===== src/rtl/alu_issue_wb_if.sv =====
// Request/writeback bundle between an instruction source and alu_issue_wb.
// Latency: none, wires only.
// Backpressure: requester holds req_* while req_valid && !req_ready.
interface alu_issue_wb_if #(
  parameter int RW = 2
);
  logic          req_valid;
  logic          req_ready;
  logic [2:0]    req_op;
  logic [RW-1:0] req_dst;
  logic [RW-1:0] req_src_a;
  logic [RW-1:0] req_src_b;
  logic          req_imm_en;
  logic [7:0]    req_imm;
  logic          res_valid;
  logic [7:0]    res_data;

  modport master (
    output req_valid, req_op, req_dst, req_src_a, req_src_b, req_imm_en, req_imm,
    input  req_ready, res_valid, res_data
  );

  modport slave (
    input  req_valid, req_op, req_dst, req_src_a, req_src_b, req_imm_en, req_imm,
    output req_ready, res_valid, res_data
  );
endinterface


===== src/rtl/alu_issue_wb.sv =====
// Execute-stage controller: register file + one-at-a-time issue to an external registered 8-bit ALU.
// Latency: accept at edge N, ALU enabled in cycle N+1, writeback pulse in cycle N+2; one instr per 3 cycles.
// Backpressure: req_ready only in IDLE; requester holds the request otherwise. Optional debug read port: ALU_ISSUE_DBG_EN.
module alu_issue_wb #(
  parameter  int NREGS = 4,
  localparam int RW    = $clog2(NREGS)
) (
  input  logic         clk,
  input  logic         reset,
  alu_issue_wb_if.slave bus,
  output logic         alu_enable,
  output logic [2:0]   alu_op,
  output logic [7:0]   alu_a,
  output logic [7:0]   alu_b,
  input  logic [7:0]   alu_out,
  input  logic         alu_carry,
`ifdef ALU_ISSUE_DBG_EN
  input  logic [RW-1:0] dbg_addr,
  output logic [7:0]    dbg_data,
`endif
  output logic         flag_z,
  output logic         flag_c
);

  typedef enum logic [1:0] {IDLE, ISSUE, CAPTURE} state_t;

  state_t        state_q, state_d;
  logic [7:0]    regs [NREGS];
  logic [2:0]    op_q;
  logic [RW-1:0] dst_q, src_a_q, src_b_q;
  logic          imm_en_q;
  logic [7:0]    imm_q;
  logic          accept;

  // Reset is folded in so no request is accepted while reset is held.
  assign accept = (state_q == IDLE) && bus.req_valid && !reset;

  // State register.
  always_ff @(posedge clk) begin
    if (reset) state_q <= IDLE;
    else       state_q <= state_d;
  end

  // Latch the instruction fields on accept; they stay stable through ISSUE and CAPTURE.
  always_ff @(posedge clk) begin
    if (reset) begin
      op_q     <= '0;
      dst_q    <= '0;
      src_a_q  <= '0;
      src_b_q  <= '0;
      imm_en_q <= 1'b0;
      imm_q    <= '0;
    end else if (accept) begin
      op_q     <= bus.req_op;
      dst_q    <= bus.req_dst;
      src_a_q  <= bus.req_src_a;
      src_b_q  <= bus.req_src_b;
      imm_en_q <= bus.req_imm_en;
      imm_q    <= bus.req_imm;
    end
  end

  // Writeback and flag update happen only at the end of CAPTURE; reset pre-empts both.
  always_ff @(posedge clk) begin
    if (reset) begin
      for (int i = 0; i < NREGS; i++) regs[i] <= '0;
      flag_z <= 1'b0;
      flag_c <= 1'b0;
    end else if (state_q == CAPTURE) begin
      regs[dst_q] <= alu_out;
      flag_c      <= alu_carry;
      flag_z      <= (alu_out == 8'h00);
    end
  end

  // Next-state and per-state outputs; ALU operands are zeroed outside ISSUE.
  always_comb begin
    state_d       = state_q;
    bus.req_ready = 1'b0;
    bus.res_valid = 1'b0;
    bus.res_data  = 8'h00;
    alu_enable    = 1'b0;
    alu_op        = 3'd0;
    alu_a         = 8'h00;
    alu_b         = 8'h00;
    case (state_q)
      IDLE: begin
        bus.req_ready = !reset;
        if (accept) state_d = ISSUE;
      end
      ISSUE: begin
        alu_enable = 1'b1;
        alu_op     = op_q;
        alu_a      = regs[src_a_q];
        alu_b      = imm_en_q ? imm_q : regs[src_b_q];
        state_d    = CAPTURE;
      end
      CAPTURE: begin
        bus.res_valid = 1'b1;
        bus.res_data  = alu_out;
        state_d       = IDLE;
      end
      default: state_d = IDLE;
    endcase
  end

`ifdef ALU_ISSUE_DBG_EN
  // Side-band read of the register file; sees the pre-writeback value during CAPTURE.
  always_comb begin
    dbg_data = regs[dbg_addr];
  end
`endif

endmodule


===== src/flat_wrapper.sv =====
// flat-port wrapper written by rule: the top's interface ports become plain ports
module alu_issue_wb_flat 
#(
  parameter  int NREGS = 4,
  localparam int RW    = $clog2(NREGS)
)
  (clk, reset, alu_enable, alu_op, alu_a, alu_b, alu_out, alu_carry, flag_z, flag_c, bus_req_valid, bus_req_op, bus_req_dst, bus_req_src_a, bus_req_src_b, bus_req_imm_en, bus_req_imm, bus_req_ready, bus_res_valid, bus_res_data);
  alu_issue_wb_if #(.RW(2)) bus_i ();
  input  logic clk;
  input  logic reset;
  output logic alu_enable;
  output logic [2:0] alu_op;
  output logic [7:0] alu_a;
  output logic [7:0] alu_b;
  input  logic [7:0] alu_out;
  input  logic alu_carry;
  output logic flag_z;
  output logic flag_c;
  input wire logic [$bits(bus_i.req_valid)-1:0] bus_req_valid;
  input wire logic [$bits(bus_i.req_op)-1:0] bus_req_op;
  input wire logic [$bits(bus_i.req_dst)-1:0] bus_req_dst;
  input wire logic [$bits(bus_i.req_src_a)-1:0] bus_req_src_a;
  input wire logic [$bits(bus_i.req_src_b)-1:0] bus_req_src_b;
  input wire logic [$bits(bus_i.req_imm_en)-1:0] bus_req_imm_en;
  input wire logic [$bits(bus_i.req_imm)-1:0] bus_req_imm;
  output wire logic [$bits(bus_i.req_ready)-1:0] bus_req_ready;
  output wire logic [$bits(bus_i.res_valid)-1:0] bus_res_valid;
  output wire logic [$bits(bus_i.res_data)-1:0] bus_res_data;
  assign bus_i.req_valid = bus_req_valid;
  assign bus_i.req_op = bus_req_op;
  assign bus_i.req_dst = bus_req_dst;
  assign bus_i.req_src_a = bus_req_src_a;
  assign bus_i.req_src_b = bus_req_src_b;
  assign bus_i.req_imm_en = bus_req_imm_en;
  assign bus_i.req_imm = bus_req_imm;
  assign bus_req_ready = bus_i.req_ready;
  assign bus_res_valid = bus_i.res_valid;
  assign bus_res_data = bus_i.res_data;
  alu_issue_wb #(.NREGS(NREGS)) u_core (.clk(clk), .reset(reset), .bus(bus_i), .alu_enable(alu_enable), .alu_op(alu_op), .alu_a(alu_a), .alu_b(alu_b), .alu_out(alu_out), .alu_carry(alu_carry), .flag_z(flag_z), .flag_c(flag_c));
endmodule

===== config.mk =====
export PLATFORM = asap7
export DESIGN_NAME = alu_issue_wb_flat
export DESIGN_NICKNAME = d
export VERILOG_FILES = /design/src/rtl/alu_issue_wb_if.sv /design/src/rtl/alu_issue_wb.sv /design/src/flat_wrapper.sv
export SDC_FILE = /design/constraint.sdc
export NUM_CORES = 1
export LEC_CHECK = 0
export ABC_CLOCK_PERIOD_IN_PS = 1025
export CAP_MARGIN = 20
export CORE_MARGIN = 1
export CORE_UTILIZATION = 45
export CORNER = WC
export CTS_CLUSTER_DIAMETER = 25
export DETAILED_ROUTE_END_ITERATION = 8
export DONT_BUFFER_PORTS = 1
export PLACE_DENSITY = 0.61
export SLEW_MARGIN = 10
export SYNTH_ARGS = -nofsm -noshare
export SYNTH_HDL_FRONTEND = slang
export SYNTH_SLANG_ARGS = --single-unit

===== constraint.sdc =====
# times in ps, capacitances in fF
create_clock -name clk -period 1025 [get_ports clk]
set_clock_uncertainty 5 [all_clocks]
set_input_delay 102.5 -clock clk [delete_from_list [all_inputs] [get_ports clk]]
set_output_delay 102.5 -clock clk [all_outputs]
set_load 1 [all_outputs]

# --- After elaboration in Yosys (flattened, before gate mapping) ---
# Memory sizes are Yosys's and may differ from the RTL's. A register that Yosys moved wholly into a read port is not among the register bits.
# Cells that the tools add are included.
word_totals:
  elab_cells: 40
  memories: 1
  mem_bits_rw: 32
  ff_bits: 22
  output_inout_bits: 32
classes:
  reduce_logical: 6
  n_eq_ne: 3
  mux: 21
memory_table:
  columns: ["memory", "words", "word_bits", "rd", "rd_clocked_by_memory_dff", "write_ports", "line_no", "source"]
  rows:
  - ["u_core.regs", 4, 8, 2, 2, 4, "alu_issue_wb.sv:28", "logic [7:0] regs [NREGS];"]
ops:
  columns: ["operator", "n"]
  rows:
  - ["two-way mux 8 bit", 5]
  - ["two-way mux 2 bit", 6]
  - ["zero test 8 bit", 1]
  - ["two-way mux 1 bit", 8]
  - ["OR reduction 8 bit", 1]
  - ["one-hot mux 2 bit (2 select lines)", 1]
  - ["two-way mux 3 bit", 1]
  - ["equality test 2 x 1 -> 1 bit, second input constant", 1]
  - ["equality test 2 bit, second input constant", 1]
  - ["logical AND 1 bit", 2]
  - ["zero test 2 bit", 1]
  - ["inequality test 2 x 1 -> 1 bit, second input constant", 1]
  - ["zero test 1 bit", 1]

# --- Logic depth before layout (Yosys ltp) ---
logic_depth:
  depth_word: 6
  depth_mapped: 8
  ltp_nobuf: 4

# --- Least setup slack after synthesis ---
# OpenSTA, ideal clock, no wires.
synth_timing:
  kind: "register -> output"
  start: "register (tool-made name)"
  end: "output alu_b[4]"
  arrival_ps: 338.6
  path_stages_with_launch: 7
  setup_slack_ps: 578.9
  n_path_buf: 2
  t_required_ps: 917.5
  cell_sequence: "DFFHQNx1 > INVx1 > BUFx3 > AO21x1 > AOI22x1 > OA211x2 > BUFx2"
synth_rtl:
  columns: ["element", "line_no", "source"]
  rows:
  - ["to (decl)", "flat_wrapper.sv:14", "output logic [7:0] alu_b;"]

==> impl_results.md <==
* Final hold slack at 8.94 ps
* Ys async rst share at 0
* Share of cells above drive strength 1 at 0.373
* Synth area leader: DFFHQNx1
* Synth Cell Area at 46.3 um2
* PwrDens at 2500 nW/um2
* Cell variety after synth at 25
* First-pass GRT wire length at 1490 um
* Core area at 101 um2
* Synthesized netlist net count at 395
* CTS buffer count at 9
* IO Pins at 62
* Yosys top cell area share at 0.365
* Post-CTS resize count at 0
* Hold/Removal Path Class: input pin to flip-flop
* Final period util at 0.598
* Max Slew Vio Count at 0
* Routed WL at 986 um
* Slew headroom at 0.144
* 1st-pass router iterations at 4
* Final hold violations at 0
* Max-cap violation count at 0
* Fin crit period at 613 ps
* Grt M4 use at 0.0314
* Status: completed
* Final setup fails at 0
* Commonest non-fill, non-tap cell in the layout: DFFHQNx1
* CTS Buffer Depth at 2
* Max FO, Critical Path at 17
* Initial Utilization at 0.459
* Die H at 12.1 um
* Synth Register Bits at 58
* Grt total ovfl at 0
* # DRC at 0
* Ys Warns at 1
* GR Util M2 at 0.184
* Most frequent cells in the layout: DFFHQNx1 (57), OA211x2 (41), INVx1 (33), NAND2x1 (33), BUFx2 (33)
* Area Growth Syn to Fin at 1.01%
* Post-route setup TNS at 0 ps
* Synth Flop Type: DFFHQNx1
* Grt M3 use at 0.152
* Core Rows at 37
* Type of destination of the critical path: output pin
* Die X at 12.1 um
* DR vias at 3099
* Clk sink count at 58
* Final ANT Viol Nets at 0
* Worst-Margin Slew at 274 ps
* Vias in the first global route at slightly below 3k
* Nets at 376
* Setup repair after global routing missed its margin: no
* Setup crit start kind: flip-flop
* Total track usage at 0.0808
* Starting DRC count in detailed routing at 71
* Mapped Cells at 365
* Clk slew on worst S/H paths at 49 ps
* Root Buffer: BUFx2
* Critical path data arrival time at slightly above 500 ps
* Full die area at roughly 150 um2
* H-Tree Depth at 3
* Peak VDD IR at 0.000900 V
* Hpwl dp at 682 um
* Busiest layer in global routing: M2
* Sequential fraction of the synthesis area at 0.365
* Clock Latency Late Sink at 96 ps
* Ant diodes at 0
* Top post-synthesis cells by area: DFFHQNx1 (37%), OA211x2 (10%), NAND2x1 (6.2%), AO21x1 (6.0%), OA21x2 (5.3%)
* TritonCTS clock tree: done
* Port Buf Inserts at 0
* Drt wl/cell at 2.32 um
* Max frequency at 1.63 GHz
* RD Place Congestion at 0.552
* Vias per inst at 7.29
* Leakage power at ~620 nW
* CP required at between 900 and 1000 ps
* Critical path class: flip-flop to output pin
* Avg Cell Area, Syn at 0.127 um2
* Reg-to-reg startpoint: u_core.state_q[0]
* Pin count of the biggest net entering global routing at 33
* Hold Crit Start: alu_out[1]
## metal layers
layer | share of wire | vias to the layer above | wire (um)
M5 | 0.030 | 2 | 30
M1 | - | 1192 | -
M6 | 0 | 0 | 0
M2 | 0.44 | 1685 | 432
M4 | 0.074 | 45 | 73
M3 | 0.46 | 175 | 449
M7 | 0 | - | 0
## path summary, 6_finish.rpt
kind                             to  slack (ps)  cells past startpoint
setup / recovery           alu_b[2]         412                      4
hold / removal    u_core.regs[2][1]           9                      1
setup reg to reg    u_core.dst_q[1]         544                      5
hold reg to reg       u_core.flag_z          91                      2
## stage by stage
step / area [um2] / total power, mW / cells / worst slack [ps] / util
floorplan: 46.3 / 0.0759 / 365 / 579 / -
global placement: 43.4 / 0.0742 / 388 / 532 / 0.431
detailed placement: 43.4 / 0.0743 / 388 / 527 / 0.431
CTS: 45.9 / 0.116 / 413 / 413 / 0.455
global route: 46.8 / 0.120 / 425 / 384 / 0.464
finish: 46.8 / 0.117 / 425 / 412 / 0.464
## critical path: stages (launching register included)
cell and delay [ps]:
DFFHQNx1 146, INVx1 118, AO21x1 61, AOI22x1 18
OA211x2 65
## final cells by class
cell class	count	area, um2
clock inverter	2	0.146
clock buffer	14	1.69
fill	542	54.1
tap	74	2.16
inverter	37	1.76
sequential	58	16.9
timing repair buffer	23	1.68
multi-input combinational	217	22.4
## state kept, by name (all words and copies together), names as in the netlist, named ones only
register / flops
u_core.op_q: 3
u_core.state_q: 2
u_core.dst_q: 2
u_core.imm_q: 8
u_core.src_a_q: 2
u_core.flag_z: 1
u_core.flag_c: 1
u_core.imm_en_q: 1
u_core.src_b_q: 2
u_core.regs: 32
## power by group
part           total, mW  switching (mW)  internal, mW
Sequential        0.0580         0.00270        0.0552
Clock             0.0435          0.0198        0.0236
Combinational     0.0153         0.00678       0.00806
## cells in the mapped netlist, drive strengths merged, types with 8 or more instances
master  count
AND3       20
NOR3        8
AOI22       8
INV        37
OAI21      17
OA21       24
AND2       19
BUF        53
NAND2      33
OA211      41
DFFHQN     58
AO21       34
## cells by family after synthesis
kind of cell	share of synthesized area
DFF	0.365
buffers and inverters	0.151
and+or+nand+nor	0.195
AOI/OAI and AO/OA	0.289
## timing repair
item                                   in CTS  in global routing
setup buffers                               0                  0
hold buffers                                9                 12
endpoints found under the hold margin       9                 16
Power figures use the tool's default switching activity.
